==> src/rtl/mem_arb_pkg.sv <==
// mem_arb_pkg: shared FSM states, requester IDs and default widths for mem_arbiter
package mem_arb_pkg;
  localparam int ADDR_W_DEF      = 32;
  localparam int DATA_W_DEF      = 32;
  localparam int TIMEOUT_CYC_DEF = 255;
  typedef enum logic [1:0] {IDLE, BUSY_IF, BUSY_LS, RESP} state_t;
  typedef enum logic {REQ_IF, REQ_LS} req_t;
endpackage

==> src/rtl/mem_arb_watchdog.sv <==
// mem_arb_watchdog: loadable down-counter; expired is high on the TIMEOUT_CYC-th enabled cycle after load
module mem_arb_watchdog #(
  parameter int TIMEOUT_CYC = 255
) (
  input  logic clk,
  input  logic rst,
  input  logic load,
  input  logic en,
  output logic expired
);
  localparam int W = $clog2(TIMEOUT_CYC + 1);
  logic [W-1:0] cnt;
  always_ff @(posedge clk or posedge rst)
    if (rst) cnt <= '0;
    else if (load) cnt <= W'(TIMEOUT_CYC - 1);
    else if (en && cnt != '0) cnt <= cnt - 1'b1;
  assign expired = en && cnt == '0;
endmodule

==> src/rtl/mem_arbiter.sv <==
// mem_arbiter: shares one RAM port between fetch (iIF_*) and load/store (iLS_*), one transaction at a time; oRAM_* are registered strobes, oIF_*/oLS_* return a done pulse with latched data, oERR flags a watchdog timeout when MEM_ARB_TIMEOUT_EN is defined
module mem_arbiter
  import mem_arb_pkg::*;
#(
  parameter int ADDR_W      = ADDR_W_DEF,
  parameter int DATA_W      = DATA_W_DEF,
  parameter int TIMEOUT_CYC = TIMEOUT_CYC_DEF
) (
  input  logic                iCLK,
  input  logic                iRST,
  input  logic                iIF_CE,
  input  logic [ADDR_W-1:0]   iIF_ADDR,
  output logic                oIF_DONE,
  output logic [DATA_W-1:0]   oIF_DATA,
  input  logic                iLS_CE,
  input  logic                iLS_RD,
  input  logic                iLS_WR,
  input  logic [DATA_W/8-1:0] iLS_WSTRB,
  input  logic [ADDR_W-1:0]   iLS_ADDR,
  input  logic [DATA_W-1:0]   iLS_DATA,
  output logic                oLS_DONE,
  output logic [DATA_W-1:0]   oLS_DATA,
  output logic                oRAM_CE,
  output logic                oRAM_RD,
  output logic                oRAM_WR,
  output logic [DATA_W/8-1:0] oRAM_WSTRB,
  output logic [ADDR_W-1:0]   oRAM_ADDR,
  output logic [DATA_W-1:0]   oRAM_DATA,
  input  logic [DATA_W-1:0]   iRAM_DATA,
  input  logic                iRAM_DONE,
  output logic                oERR
);
  state_t state, state_nxt;
  req_t last;
  logic busy, start, finish, ls_go, ls_store, expired, timed_out;
  // a simultaneous RD+WR counts as a store; neither set counts as a load
  assign ls_store  = iLS_WR | (iLS_RD & iLS_WR);
  assign busy      = state == BUSY_IF || state == BUSY_LS;
  assign start     = state == IDLE && state_nxt != IDLE;
  assign finish    = busy && state_nxt == RESP;
  assign ls_go     = state_nxt == BUSY_LS;
  assign timed_out = expired && !iRAM_DONE;
  always_comb begin
    state_nxt = state;
    case (state)
      IDLE:             state_nxt = iLS_CE && (!iIF_CE || last == REQ_IF) ? BUSY_LS : iIF_CE ? BUSY_IF : IDLE;
      BUSY_IF, BUSY_LS: state_nxt = iRAM_DONE || expired ? RESP : state;
      default:          state_nxt = IDLE;
    endcase
  end
  always_ff @(posedge iCLK or posedge iRST)
    if (iRST) begin
      state <= IDLE;
      last  <= REQ_IF;
    end else begin
      state <= state_nxt;
      if (start) last <= ls_go ? REQ_LS : REQ_IF;
    end
  always_ff @(posedge iCLK or posedge iRST)
    if (iRST) begin
      oRAM_CE    <= 1'b0;
      oRAM_RD    <= 1'b0;
      oRAM_WR    <= 1'b0;
      oRAM_WSTRB <= '0;
      oRAM_ADDR  <= '0;
      oRAM_DATA  <= '0;
      oIF_DONE   <= 1'b0;
      oLS_DONE   <= 1'b0;
      oIF_DATA   <= '0;
      oLS_DATA   <= '0;
    end else begin
      oIF_DONE <= finish && state == BUSY_IF;
      oLS_DONE <= finish && state == BUSY_LS;
      if (start) begin
        oRAM_CE    <= 1'b1;
        oRAM_RD    <= !(ls_go && ls_store);
        oRAM_WR    <= ls_go && ls_store;
        oRAM_WSTRB <= ls_go && ls_store ? iLS_WSTRB : '0;
        oRAM_ADDR  <= ls_go ? iLS_ADDR : iIF_ADDR;
        oRAM_DATA  <= ls_go && ls_store ? iLS_DATA : '0;
      end else if (finish) begin
        oRAM_CE    <= 1'b0;
        oRAM_RD    <= 1'b0;
        oRAM_WR    <= 1'b0;
        oRAM_WSTRB <= '0;
        oRAM_ADDR  <= '0;
        oRAM_DATA  <= '0;
        if (state == BUSY_IF) oIF_DATA <= timed_out ? '0 : iRAM_DATA;
        else oLS_DATA <= timed_out ? '0 : iRAM_DATA;
      end
    end
`ifdef MEM_ARB_TIMEOUT_EN
  mem_arb_watchdog #(.TIMEOUT_CYC(TIMEOUT_CYC)) u_wd (
    .clk(iCLK),
    .rst(iRST),
    .load(start),
    .en(busy),
    .expired(expired)
  );
  always_ff @(posedge iCLK or posedge iRST)
    if (iRST) oERR <= 1'b0;
    else oERR <= finish && timed_out;
`else
  assign expired = 1'b0;
  assign oERR    = 1'b0;
`endif
endmodule

==> config.mk <==
export PLATFORM = asap7
export DESIGN_NAME = mem_arbiter
export DESIGN_NICKNAME = d
export VERILOG_FILES = /design/src/rtl/mem_arb_pkg.sv /design/src/rtl/mem_arb_watchdog.sv /design/src/rtl/mem_arbiter.sv
export SDC_FILE = /design/constraint.sdc
export NUM_CORES = 1
export LEC_CHECK = 0
export BUFFER_PORTS_ARGS = -buffer_cell BUFx2_ASAP7_75t_R
export CAP_MARGIN = 25
export CORE_MARGIN = 1
export CORE_UTILIZATION = 45
export CORNER = TC
export CTS_CLUSTER_DIAMETER = 5
export CTS_CLUSTER_SIZE = 30
export DETAILED_ROUTE_END_ITERATION = 7
export GPL_ROUTABILITY_DRIVEN = 0
export PLACE_DENSITY = 0.77
export SETUP_SLACK_MARGIN = 30.0
export SLEW_MARGIN = 20
export SYNTH_ARGS = -nofsm -noshare
export SYNTH_HDL_FRONTEND = slang
export SYNTH_SLANG_ARGS = --single-unit
==> constraint.sdc <==
# times in ps, capacitances in fF
create_clock -name iCLK -period 435 [get_ports iCLK]
set_clock_uncertainty 10 [all_clocks]
set_input_delay 87 -clock iCLK [delete_from_list [all_inputs] [get_ports iCLK]]
set_output_delay 87 -clock iCLK [all_outputs]
set_load 1 [all_outputs]
# ---- Word-level counts from Yosys, hierarchy flattened
# Cells that the tools add are included.
# W data, S select, Z words.
dict set report classes {
  muxes 17
  bitwise 5
  n_addsub 0
  eq_ne 4
  n_mul 0
  div_mod_pow 0
  n_reduce_logical 16
  shifts 0
  n_lt_le_gt_ge 0
}
# cell n
set op_table {}
lappend op_table {{$mux W32} 5}
lappend op_table {{$mux W4} 3}
lappend op_table {{$eq A2 B2 Y1 const B} 3}
lappend op_table {{$logic_and A1 B1 Y1} 6}
lappend op_table {{$mux W1} 6}
lappend op_table {{$reduce_and A3 Y1} 2}
lappend op_table {{$mux W2} 2}
lappend op_table {{$pmux W2 S2} 1}
lappend op_table {{$reduce_bool A2 Y1} 2}
lappend op_table {{$not A1 Y1} 3}
lappend op_table {{$eq A2 B1 Y1 const B} 1}
lappend op_table {{$logic_not A1 Y1} 2}
lappend op_table {{$logic_not A2 Y1} 1}
lappend op_table {{$logic_or A1 B1 Y1} 2}
lappend op_table {{$reduce_or A2 Y1} 1}
lappend op_table {{$and A1 B1 Y1} 1}
lappend op_table {{$or A1 B1 Y1} 1}
dict set report totals {
  mem_count 0
  romBits 0
  out_inout_bits 138
  latch_bits 0
  ramBits 0
  regBits 140
  in_bits 139
}

# ---- Depth between registers and ports, before layout
# Gate-level depths: netlist (run 1).
dict set report logic_depth {
  depth_word 9
  mapped_depth 6
}

# ---- Least setup slack after synthesis (run 1)
# Ideal clock, no wire load.
dict set report synth_path {
  kind {input to register}
  start {input port iRAM_DONE}
  end {register oIF_DATA[10]}
  stages 5
  arrival_time_ps 222.2
  path_slack_ps 183.9
  n_path_buf 1
  path_cell_list {INVx1 -> OR3x2 -> INVx1 -> BUFx2 -> OA21x2}
}
dict set report synth_between {
  elab_chain_cells 6
  elab_cells_between_ends 8
  classes_between {eq/ne (1); mux (2); bitwise (1); reduce/logical (4)}
}
# item line
set synth_lines {}
lappend synth_lines {{from (decl)} mem_arbiter.sv:30} ;# input logic iRAM_DONE,
lappend synth_lines {{$mux W2 (*)} mem_arbiter.sv:47} ;# BUSY_IF, BUSY_LS: state_nxt = iRAM_DONE || expired ? RESP : state;
lappend synth_lines {{$pmux W2 S2 (*)} mem_arbiter.sv:45} ;# case (state)
lappend synth_lines {{$reduce_bool A2 Y1} mem_arbiter.sv:39} ;# assign start = state == IDLE && state_nxt != IDLE;
lappend synth_lines {{$logic_and A1 B1 Y1} mem_arbiter.sv:39}
lappend synth_lines {{$not A1 Y1 (no source line)} --}
lappend synth_lines {{$reduce_and A3 Y1 (no source line) (*)} --}
lappend synth_lines {{to (signal assigned)} mem_arbiter.sv:88} ;# if (state == BUSY_IF) oIF_DATA <= timed_out ? '0 : iRAM_DATA;
lappend synth_lines {{to (decl)} mem_arbiter.sv:14} ;# output logic [DATA_W-1:0] oIF_DATA,
# Mark *: on every way between the ends. The rest lies on a longest branch, timed or not.
# A chain may end at the register's enable or synchronous reset.

# ---- Worst setup path in the final report (run 1)
dict set report layout_path {
  start {register state[1]}
  end {register oRAM_ADDR[19]}
}
dict set report layout_between {
  elab_chain_cells 6
  elab_cells_between_ends 15
  classes_between {eq/ne (4); mux (4); reduce/logical (7)}
}
# item line
set layout_lines {}
lappend layout_lines {{from (decl)} mem_arbiter.sv:33} ;# state_t state, state_nxt;
lappend layout_lines {{from (signal assigned)} mem_arbiter.sv:56} ;# state <= state_nxt;
lappend layout_lines {{$eq A2 B1 Y1 or $eq A2 B2 Y1 (tied branches)} {mem_arbiter.sv:38, mem_arbiter.sv:45}}
lappend layout_lines {{$reduce_or A2 Y1} mem_arbiter.sv:45}
lappend layout_lines {{$pmux W2 S2} mem_arbiter.sv:45}
lappend layout_lines {{$eq A2 B2 Y1 (tied with other cells)} mem_arbiter.sv:41} ;# assign ls_go = state_nxt == BUSY_LS;
lappend layout_lines {{$mux W32 (tied with other cells)} mem_arbiter.sv:79} ;# oRAM_ADDR <= ls_go ? iLS_ADDR : iIF_ADDR;
lappend layout_lines {{$mux W32 or $reduce_bool A2 Y1 (tied branches)} --}
lappend layout_lines {{to (signal assigned)} mem_arbiter.sv:79}
lappend layout_lines {{to (decl)} mem_arbiter.sv:27} ;# output logic [ADDR_W-1:0] oRAM_ADDR,
# Several ways; a longest one is shown, not always the timed one.

==> impl_metrics.py, run 1 <==
metrics = {
    "detailed_routing": {
        "antenna_left": 0,
        "drtIter0Drc": 185,
        "num_vias": 7435,
        "wirelength_um": 2310,
        "viasPerCell": 6.36,
        "route.detailed.drc": 0,
        "wire_per_inst_um": 1.97,
        "drtPass1Iterations": 4,
    },
    "flow_run": {
        "maxCapViolations": 0,
    },
    "global_routing": {
        "grt.overflow.total": 0,
        "first_global_vias": 6864,
        "grtUsageTotal": 0.101,
        "grt_pass1_wl_um": 3570,
        "grt_max_degree": 76,
    },
    "sta": {
        "worstMarginPinSlew_ps": 202,
        "max-slew-margin-rel": 0.367,
        "fmax_ghz": 3.21,
        "final_max_slew_viol_count": 0,
        "fin_crit_ps": 312,
        "finalSetupViolCount": 0,
        "fin_crit_sh": 0.716,
        "hold_viol": 0,
        "grt_setup_unrepaired": "no",
        "fin_tns_setup_ps": 0,
    },
    "yosys": {
        "synthDistinctLibCells": 23,
        "synth_area_per_cell_um2": 0.147,
        "async_flop_share": 1.00,
        "ys_seq_area_frac": 0.556,
        "synth_seq_cells": 140,
        "ys_warn_count": 1,
        "synth_area_um2": 95.4,
        "ys.flop_type": "DFFASRHQNx1",
        "netlist_instances": 650,
    },
    "cts": {
        "cts.sink_count": 140,
        "cts_made_buffers": 17,
        "cts_root_buffer": "BUFx4",
        "cts_tree": "done",
        "cts_setup_buffers": 0,
        "cts_buffer_depth": 2,
        "htree_num_levels": 4,
        "ctsResizeCount": 0,
        "clk_latency_ps": 82,
        "ctsHoldBuffers": 0,
        "clk_pin_slew_ps": 18,
    },
    "floorplanning": {
        "io_pins": 277,
        "dieHeight_um": 16.6,
        "die_x_um": 16.6,
        "start_util": 0.459,
        "fp.coreArea_um2": 208,
        "fp.dieArea_um2": 274,
        "rows": 53,
    },
    "critical_path": {
        "cp_max_fo": 27,
        "arrival_ps": 377,
        "crit_slowest_cell": "DFFASRHQNx1",
        "r2r.worst_path.cells": 5,
        "required_ps": 500,
        "path_buf_inv": 1,
        "critPathKind": "reg -> reg",
        "cp_cell_sequence": "NAND2x1, BUFx3, AO21x1, OAI21x1, OA211x2",
        "r2r_end": "oRAM_ADDR[19]$_DFFE_PP0P_",
        "rrSetupSlack_ps": 123,
        "worstSetupStartpointType": "flip-flop",
        "end_kind": "flip-flop",
        "reg2reg_from": "state[1]$_DFF_PP0_",
        "slowest_delay_ps": 94,
        "crit_family": "flip-flops",
    },
    "pwr": {
        "ir_drop_mv": 4.20,
        "cellLeakagePower_uw": 0.0913,
        "p_per_area_mw_per_mm2": 14500,
    },
    "worst_hold_path": {
        "min-delay-start": "iLS_DATA[31]",
        "hold_path_depth": 2,
        "hold-path-endpoint": "oRAM_DATA[31]$_DFFE_PP0P_",
        "hp-class": "in -> reg",
    },
    "status": {
        "status": "finished clean",
    },
    "cells_and_area": {
        "fin_util": 0.614,
        "final_nets": 1189,
        "areaGrowthSynthToFinish_pct": 33.9,
        "layout-drive-gt1-share": 0.490,
        "antenna_cells": 0,
    },
    "placed_design": {
        "dp_hpwl_um": 1660,
        "portBuffers": 274,
    },
}
## worst max path at each step
stage	start	slack, ps	cells after the start	end
global route	state[1]$_DFF_PP0_	110	5	oRAM_ADDR[20]$_DFFE_PP0P_
global placement	state[1]$_DFF_PP0_	132	5	oRAM_ADDR[26]$_DFFE_PP0P_
detailed placement	state[1]$_DFF_PP0_	130	5	oRAM_ADDR[8]$_DFFE_PP0P_
finish	state[1]$_DFF_PP0_	123	5	oRAM_ADDR[19]$_DFFE_PP0P_
floorplan	iRST	157	1	last$_DFFE_PP0P_
CTS	state[1]$_DFF_PP0_	125	5	oRAM_ADDR[8]$_DFFE_PP0P_
## cells by family (layout without fill, tap and decap cells)
family / count (synthesis) / count (layout) / synth area share
AOI/OAI and AO/OA: 210 / 210 / 0.236
buffers and inverters: 188 / 462 / 0.103
DFF: 140 / 140 / 0.556
other: 2 / 141 / 0.000917
and+or+nand+nor: 110 / 110 / 0.104
## worst reg2reg max path, stage delays in order, from the launching register on
cell	delay (ps)
DFFASRHQNx1	94
NAND2x1	57
BUFx3	56
AO21x1	34
OAI21x1	12
OA211x2	42
## report_power, final
part / total (µW) / internal, µW / switching (µW)
clock: 359 / 188 / 171
combinational: 822 / 437 / 386
sequential: 675 / 592 / 83.2
total: 1860 / 1220 / 640
## state kept, by name (all words and copies together) (netlist names), 2 cells and up
register    flops
oIF_DATA       32
oLS_DATA       32
oRAM_ADDR      32
oRAM_DATA      32
oRAM_WSTRB      4
state           2
## cell type report
type | instances | area (µm²)
Timing Repair Buffer | 283 | 20.9
Clock buffer | 19 | 3.62
Sequential cell | 140 | 53.1
Fill cell | 1158 | 80.2
Multi-Input combinational cell | 320 | 32.4
Tap cell | 106 | 3.09
Inverter | 147 | 6.50
Tie cell | 141 | 6.17
Clock inverter | 13 | 1.94
## cell usage in the layout, fill, tap and decap left out, types with 2 or more instances in the layout
master / netlist / final
NOR2x1: 2 / 2
AND2x2: 2 / 2
BUFx2: 34 / 275
NAND2x1: 4 / 4
OR2x2: 96 / 96
INVx1: 145 / 144
OA211x2: 32 / 32
AO32x1: 38 / 38
OA21x2: 69 / 69
AO21x1: 37 / 37
BUFx10: 0 / 17
INVx2: 2 / 2
OR3x1: 2 / 2
OAI21x1: 33 / 33
INVx5: 0 / 4
INVx4: 0 / 4
TIEHIx1: 1 / 140
INVx6: 0 / 2
DFFASRHQNx1: 140 / 140
BUFx3: 3 / 8
CKINVDCx5p33: 0 / 3
## Yosys cell counts, types with 2 or more instances
library cell,n,share of area
INVx1,145,0.066
NOR2x1,2,0.0018
DFFASRHQNx1,140,0.56
OR3x1,2,0.0018
OA21x2,69,0.074
BUFx6f,4,0.0061
BUFx3,3,0.0028
BUFx2,34,0.026
OR2x2,96,0.088
AO32x1,38,0.046
OA211x2,32,0.039
AO21x1,37,0.034
OAI21x1,33,0.040
AND2x2,2,0.0018
INVx2,2,0.0012
NAND2x1,4,0.0037
## stage by stage
| step | cell area [µm²] | cells | total power, µW | setup slack [ps] | hold WS [ps] |
|---|---|---|---|---|---|
| 4_1_cts | 128 | 1169 | 1870 | 125 | 12.9 |
| 5_1_grt | 128 | 1169 | 1930 | 110 | 9.77 |
| 3_3_place_gp | 122 | 1137 | 1500 | 132 | 57.7 |
| 6_report | 128 | 1169 | 1860 | 123 | 14.9 |
| 2_1_floorplan | 101 | 789 | 1270 | 157 | 60.3 |
| 3_5_place_dp | 122 | 1137 | 1510 | 130 | 57.9 |
## routing by layer
layer  routed length (µm)  track usage
M6                      0            0
M2                    763        0.218
M4                    364       0.0646
M3                   1040        0.182
M7                      0            0
M5                    139       0.0403
Power figures use the tool's default switching activity.
==> run 2: changes to the inputs <==
PLACE_DENSITY = 0.74   (was 0.77)
clock period = 290 ps   (was 435 ps; I/O delays follow)
==> impl_metrics.py, run 2 (synthesized netlist as in run 1, its figures left out) <==
metrics = {
    "floorplanning": {
        "rows": 53,
        "die_x_um": 16.6,
        "fp.dieArea_um2": 274,
        "io_pins": 277,
        "start_util": 0.459,
        "dieHeight_um": 16.6,
        "fp.coreArea_um2": 208,
    },
    "cts": {
        "cts_buffer_depth": 2,
        "cts_tree": "done",
        "cts.sink_count": 140,
        "htree_num_levels": 4,
        "cts_root_buffer": "BUFx4",
        "cts_made_buffers": 17,
        "clk_pin_slew_ps": 16,
        "clk_latency_ps": 83,
    },
    "detailed_routing": {
        "wirelength_um": 2500,
        "num_vias": 8238,
        "antenna_left": 0,
        "viasPerCell": 6.21,
        "drtIter0Drc": 137,
        "wire_per_inst_um": 1.89,
        "route.detailed.drc": 0,
        "drtPass1Iterations": 4,
    },
    "pwr": {
        "ir_drop_mv": 5.67,
        "p_seq_frac": 0.335,
        "power.share.clock": 0.183,
        "combPwrFrac": 0.482,
        "cellLeakagePower_uw": 0.107,
        "switchingPower_uw": 999,
        "p_per_area_mw_per_mm2": 21000,
        "p_int_uw": 1950,
        "switching_share": 0.339,
    },
    "cells_and_area": {
        "n_fill_cell": 1112,
        "final_cell_mix": "BUFx2, INVx1, DFFASRHQNx1, TIEHIx1, OR2x2",
        "final_nets": 1346,
        "layout_commonest_cell": "BUFx2",
        "areaGrowthSynthToFinish_pct": 47.6,
        "antenna_cells": 0,
        "layout-drive-gt1-share": 0.556,
    },
    "global_routing": {
        "grt.overflow.total": 0,
        "grt_most_used_layer": "M2",
        "grt_pass1_wl_um": 3760,
        "grt_max_degree": 41,
        "grt_use_m4": 0.0581,
        "use_m3": 0.206,
        "m2_usage": 0.220,
        "first_global_vias": 7319,
        "grtUsageTotal": 0.107,
    },
    "sta": {
        "fin_crit_sh": 0.888,
        "fin_crit_ps": 258,
        "worstMarginPinSlew_ps": 112,
        "max-slew-margin-rel": 0.650,
        "grt_setup_unrepaired": "yes",
        "fin_tns_setup_ps": 0,
        "final_max_slew_viol_count": 0,
        "hold_slack_ps": 4.40,
        "fmax_ghz": 3.88,
        "hold_viol": 0,
        "finalSetupViolCount": 0,
    },
    "critical_path": {
        "arrival_ps": 190,
        "worstSetupStartpointType": "flip-flop",
        "crit_slowest_cell": "DFFASRHQNx1",
        "cp_max_fo": 3,
        "crit_cells": 2,
        "cp_cell_sequence": "INVx1, BUFx3",
        "path_buf_inv": 2,
        "slowest_delay_ps": 69,
        "critPathKind": "reg -> out",
        "required_ps": 222,
        "r2r.worst_path.cells": 5,
        "end_kind": "output pin",
        "crit_family": "flip-flops",
    },
    "worst_hold_path": {
        "hold_path_depth": 3,
        "hp-class": "in -> reg",
    },
    "flow_run": {
        "maxCapViolations": 0,
    },
    "status": {
        "status": "finished clean",
    },
    "placed_design": {
        "dp_hpwl_um": 1740,
        "portBuffers": 274,
    },
}
==> run 2: worst min-delay path, stage by stage <==
cell    delay, ps
BUFx2          16
OR2x2          22
OA21x2         16
==> run 2: path summary, 6_finish.rpt <==
kind	start	endpoint	slack, ps
worst max-delay path	oRAM_ADDR[16]$_DFFE_PP0P_	oRAM_ADDR[16]	32
worst min-delay path	iRAM_DATA[23]	oLS_DATA[23]$_DFFE_PP0P_	4
worst max register to register	state[0]$_DFF_PP0_	oIF_DATA[7]$_DFFE_PP0P_	38
worst min register to register	oRAM_DATA[13]$_DFFE_PP0P_	oRAM_DATA[13]$_DFFE_PP0P_	58
max in group asynchronous	iRST	oRAM_ADDR[30]$_DFFE_PP0P_	162
min in group asynchronous	iRST	oRAM_DATA[11]$_DFFE_PP0P_	19
==> run 2: timing repair <==
action                                  in CTS  in global routing
resized for setup                            0                 17
endpoints found under the hold margin      103                 71
hold buffers                                69                 48
setup buffers                                6                 22
pin swaps                                    0                  0
endpoints found under the setup margin      77                 50
==> run 2: per-layer routing <==
| layer | wire (µm) | part of all wire |
|---|---|---|
| M2 | 807 | 0.32 |
| M3 | 1200 | 0.48 |
| M4 | 342 | 0.14 |
| M5 | 148 | 0.059 |
| M6 | 0 | 0 |
| M7 | 0 | 0 |
==> run 2: per-stage QoR <==
| stage | util | instances | setup WS (ps) | power (µW) | cell area (µm²) |
|---|---|---|---|---|---|
| 3_3_place_gp | 0.597 | 1149 | 27.8 | 2280 | 124 |
| 3_5_place_dp | 0.597 | 1149 | 25.7 | 2300 | 124 |
| 5_1_grt | 0.677 | 1326 | 22.9 | 3060 | 141 |
| 2_1_floorplan | - | 789 | 41.4 | 1910 | 101 |
| 6_report | 0.677 | 1326 | 32.4 | 2950 | 141 |
| 4_1_cts | 0.650 | 1256 | 30.3 | 2880 | 135 |
==> run 2: power by group through the flow <==
stage               Clock (µW)  Sequential (µW)  Combinational, µW
floorplan                    0             1000                903
global placement             0             1020               1260
detailed placement           0             1030               1270
CTS                        547             1000               1330
global route               565             1000               1500
finish                     541              988               1420
==> run 2: area by class of cell <==
type	instances	area (µm²)	share of cell area
clock buffers	19	3.62	0.0257
repair buffers	440	34.1	0.242
flip-flops and latches	140	53.1	0.377
clock inverters	13	1.76	0.0125
tie cells	141	6.17	0.0438
well taps	106	3.09	0.0220
multi-input cells	320	32.4	0.230
inverters	147	6.50	0.0462
==> run 3: changes to the inputs <==
GPL_ROUTABILITY_DRIVEN = default   (was 0)
RECOVER_POWER = 25   (was default)
==> impl_metrics.py, run 3 (synthesized netlist as in run 1, its figures left out) <==
metrics = {
    "sta": {
        "worstMarginPinSlew_ps": 347,
        "final_max_slew_viol_count": 41,
        "fin_crit_ps": 265,
        "fin_crit_sh": 0.915,
        "fin_tns_setup_ps": 0,
        "setup_ws_ps": 24.7,
        "fmax_ghz": 3.77,
        "grt_setup_unrepaired": "yes",
        "finalSetupViolCount": 0,
        "hold_viol": 0,
        "max-slew-margin-rel": -0.0850,
    },
    "cts": {
        "cts_root_buffer": "BUFx4",
        "htree_num_levels": 4,
        "clk_pin_slew_ps": 16,
        "cts_made_buffers": 17,
        "cts_buffer_depth": 2,
        "clk_latency_ps": 83,
        "cts.sink_count": 140,
        "cts_tree": "done",
    },
    "placed_design": {
        "placedCellCount": 1149,
        "post-place-ws_ps": 25.7,
        "routabilityCongestion": 0.570,
        "portBuffers": 274,
        "dp_hpwl_um": 1740,
    },
    "detailed_routing": {
        "wire_per_inst_um": 1.89,
        "num_vias": 8277,
        "wirelength_um": 2510,
        "wl_m2_um": 808,
        "m3_length_um": 1210,
        "antenna_left": 0,
        "route.detailed.drc": 0,
        "viasPerCell": 6.24,
        "drtPass1Iterations": 4,
        "drtIter0Drc": 160,
        "wl_m4_um": 340,
    },
    "critical_path": {
        "end_kind": "async pin",
        "cp_max_fo": 40,
        "r2r_end": "oIF_DATA[7]$_DFFE_PP0P_",
        "critPathLaunch": "iRST",
        "worstSetupStartpointType": "input pin",
        "crit_end": "oRAM_ADDR[30]$_DFFE_PP0P_",
        "critPathKind": "in -> async",
        "required_ps": 376,
        "arrival_ps": 351,
        "reg2reg_from": "state[0]$_DFF_PP0_",
        "r2r.worst_path.cells": 5,
        "rrSetupSlack_ps": 37,
    },
    "flow_run": {
        "maxCapViolations": 0,
    },
    "status": {
        "violations": "max-slew violations",
        "status": "complete, but fails checks",
    },
    "cells_and_area": {
        "layout-drive-gt1-share": 0.555,
        "final_nets": 1346,
        "areaGrowthSynthToFinish_pct": 47.3,
        "layout_commonest_cell": "BUFx2",
        "final_cell_mix": "BUFx2, INVx1, DFFASRHQNx1, TIEHIx1, OR2x2",
        "finalNonFillerCells": 1326,
        "antenna_cells": 0,
    },
    "pwr": {
        "p_per_area_mw_per_mm2": 21000,
        "cellLeakagePower_uw": 0.107,
        "ir_drop_mv": 5.68,
    },
    "floorplanning": {
        "fp.coreArea_um2": 208,
        "io_pins": 277,
        "fp.dieArea_um2": 274,
        "die_x_um": 16.6,
        "start_util": 0.459,
        "rows": 53,
        "dieHeight_um": 16.6,
    },
    "global_routing": {
        "grt_max_degree": 41,
        "grtUsageTotal": 0.107,
        "grt_pass1_wl_um": 3760,
        "grt.overflow.total": 0,
        "first_global_vias": 7319,
    },
    "worst_hold_path": {
        "hp-class": "in -> reg",
    },
}
## run 3: timing repair
item	CTS	global route
setup buffers	6	22
pin swaps	0	0
hold buffers	69	48
hold endpoints to repair	103	71
gates resized for setup	0	17
endpoints found under the setup margin	77	50
## run 3: power breakdown
group / internal (µW) / total [µW] / switching [µW]
clock network: 283 / 541 / 258
logic: 780 / 1420 / 640
registers: 888 / 988 / 100
## run 3: critical path, cell delays in order
cell   delay, ps
BUFx2         16
BUFx2         18
BUFx2         18
INVx1        140
BUFx3         80
## run 3: stage by stage
step | power [µW] | utilization | hold slack (ps) | area [µm²]
after floorplan | 1910 | - | 58.9 | 101
after global placement | 2280 | 0.597 | 57.6 | 124
after detailed placement | 2300 | 0.597 | 58.0 | 124
after CTS | 2880 | 0.650 | 0.298 | 135
after global routing | 3060 | 0.676 | 0.286 | 141
final | 2950 | 0.676 | 4.52 | 141
## run 3: routing by layer
layer | GRT usage | share of wire
M5 | 0.0441 | 0.059
M6 | 0 | 0
M4 | 0.0581 | 0.14
M3 | 0.206 | 0.48
M7 | 0 | 0
M2 | 0.220 | 0.32
## run 3: final cells by class
class                           count  area, µm²
Inverter                          147       6.46
Fill cell                        1116       67.4
Clock inverter                     13       1.76
Tap cell                          106       3.09
Clock buffer                       19       3.62
Multi-Input combinational cell    320       32.4
Timing Repair Buffer              440       33.9
Sequential cell                   140       53.1
Tie cell                          141       6.17
## run 3: worst min-delay path by stage
stage | from | end | slack, ps | depth (start not counted)
finish | iRAM_DATA[23] | oLS_DATA[23]$_DFFE_PP0P_ | 5 | 3
global route | iLS_DATA[9] | oRAM_DATA[9]$_DFFE_PP0P_ | 0.3 | 3
CTS | iRAM_DATA[29] | oIF_DATA[29]$_DFFE_PP0P_ | 0.3 | 3
floorplan | iLS_DATA[0] | oRAM_DATA[0]$_DFFE_PP0P_ | 59 | 1
detailed placement | oRAM_DATA[20]$_DFFE_PP0P_ | oRAM_DATA[20]$_DFFE_PP0P_ | 58 | 2
global placement | oRAM_WSTRB[0]$_DFFE_PP0P_ | oRAM_WSTRB[0]$_DFFE_PP0P_ | 58 | 2
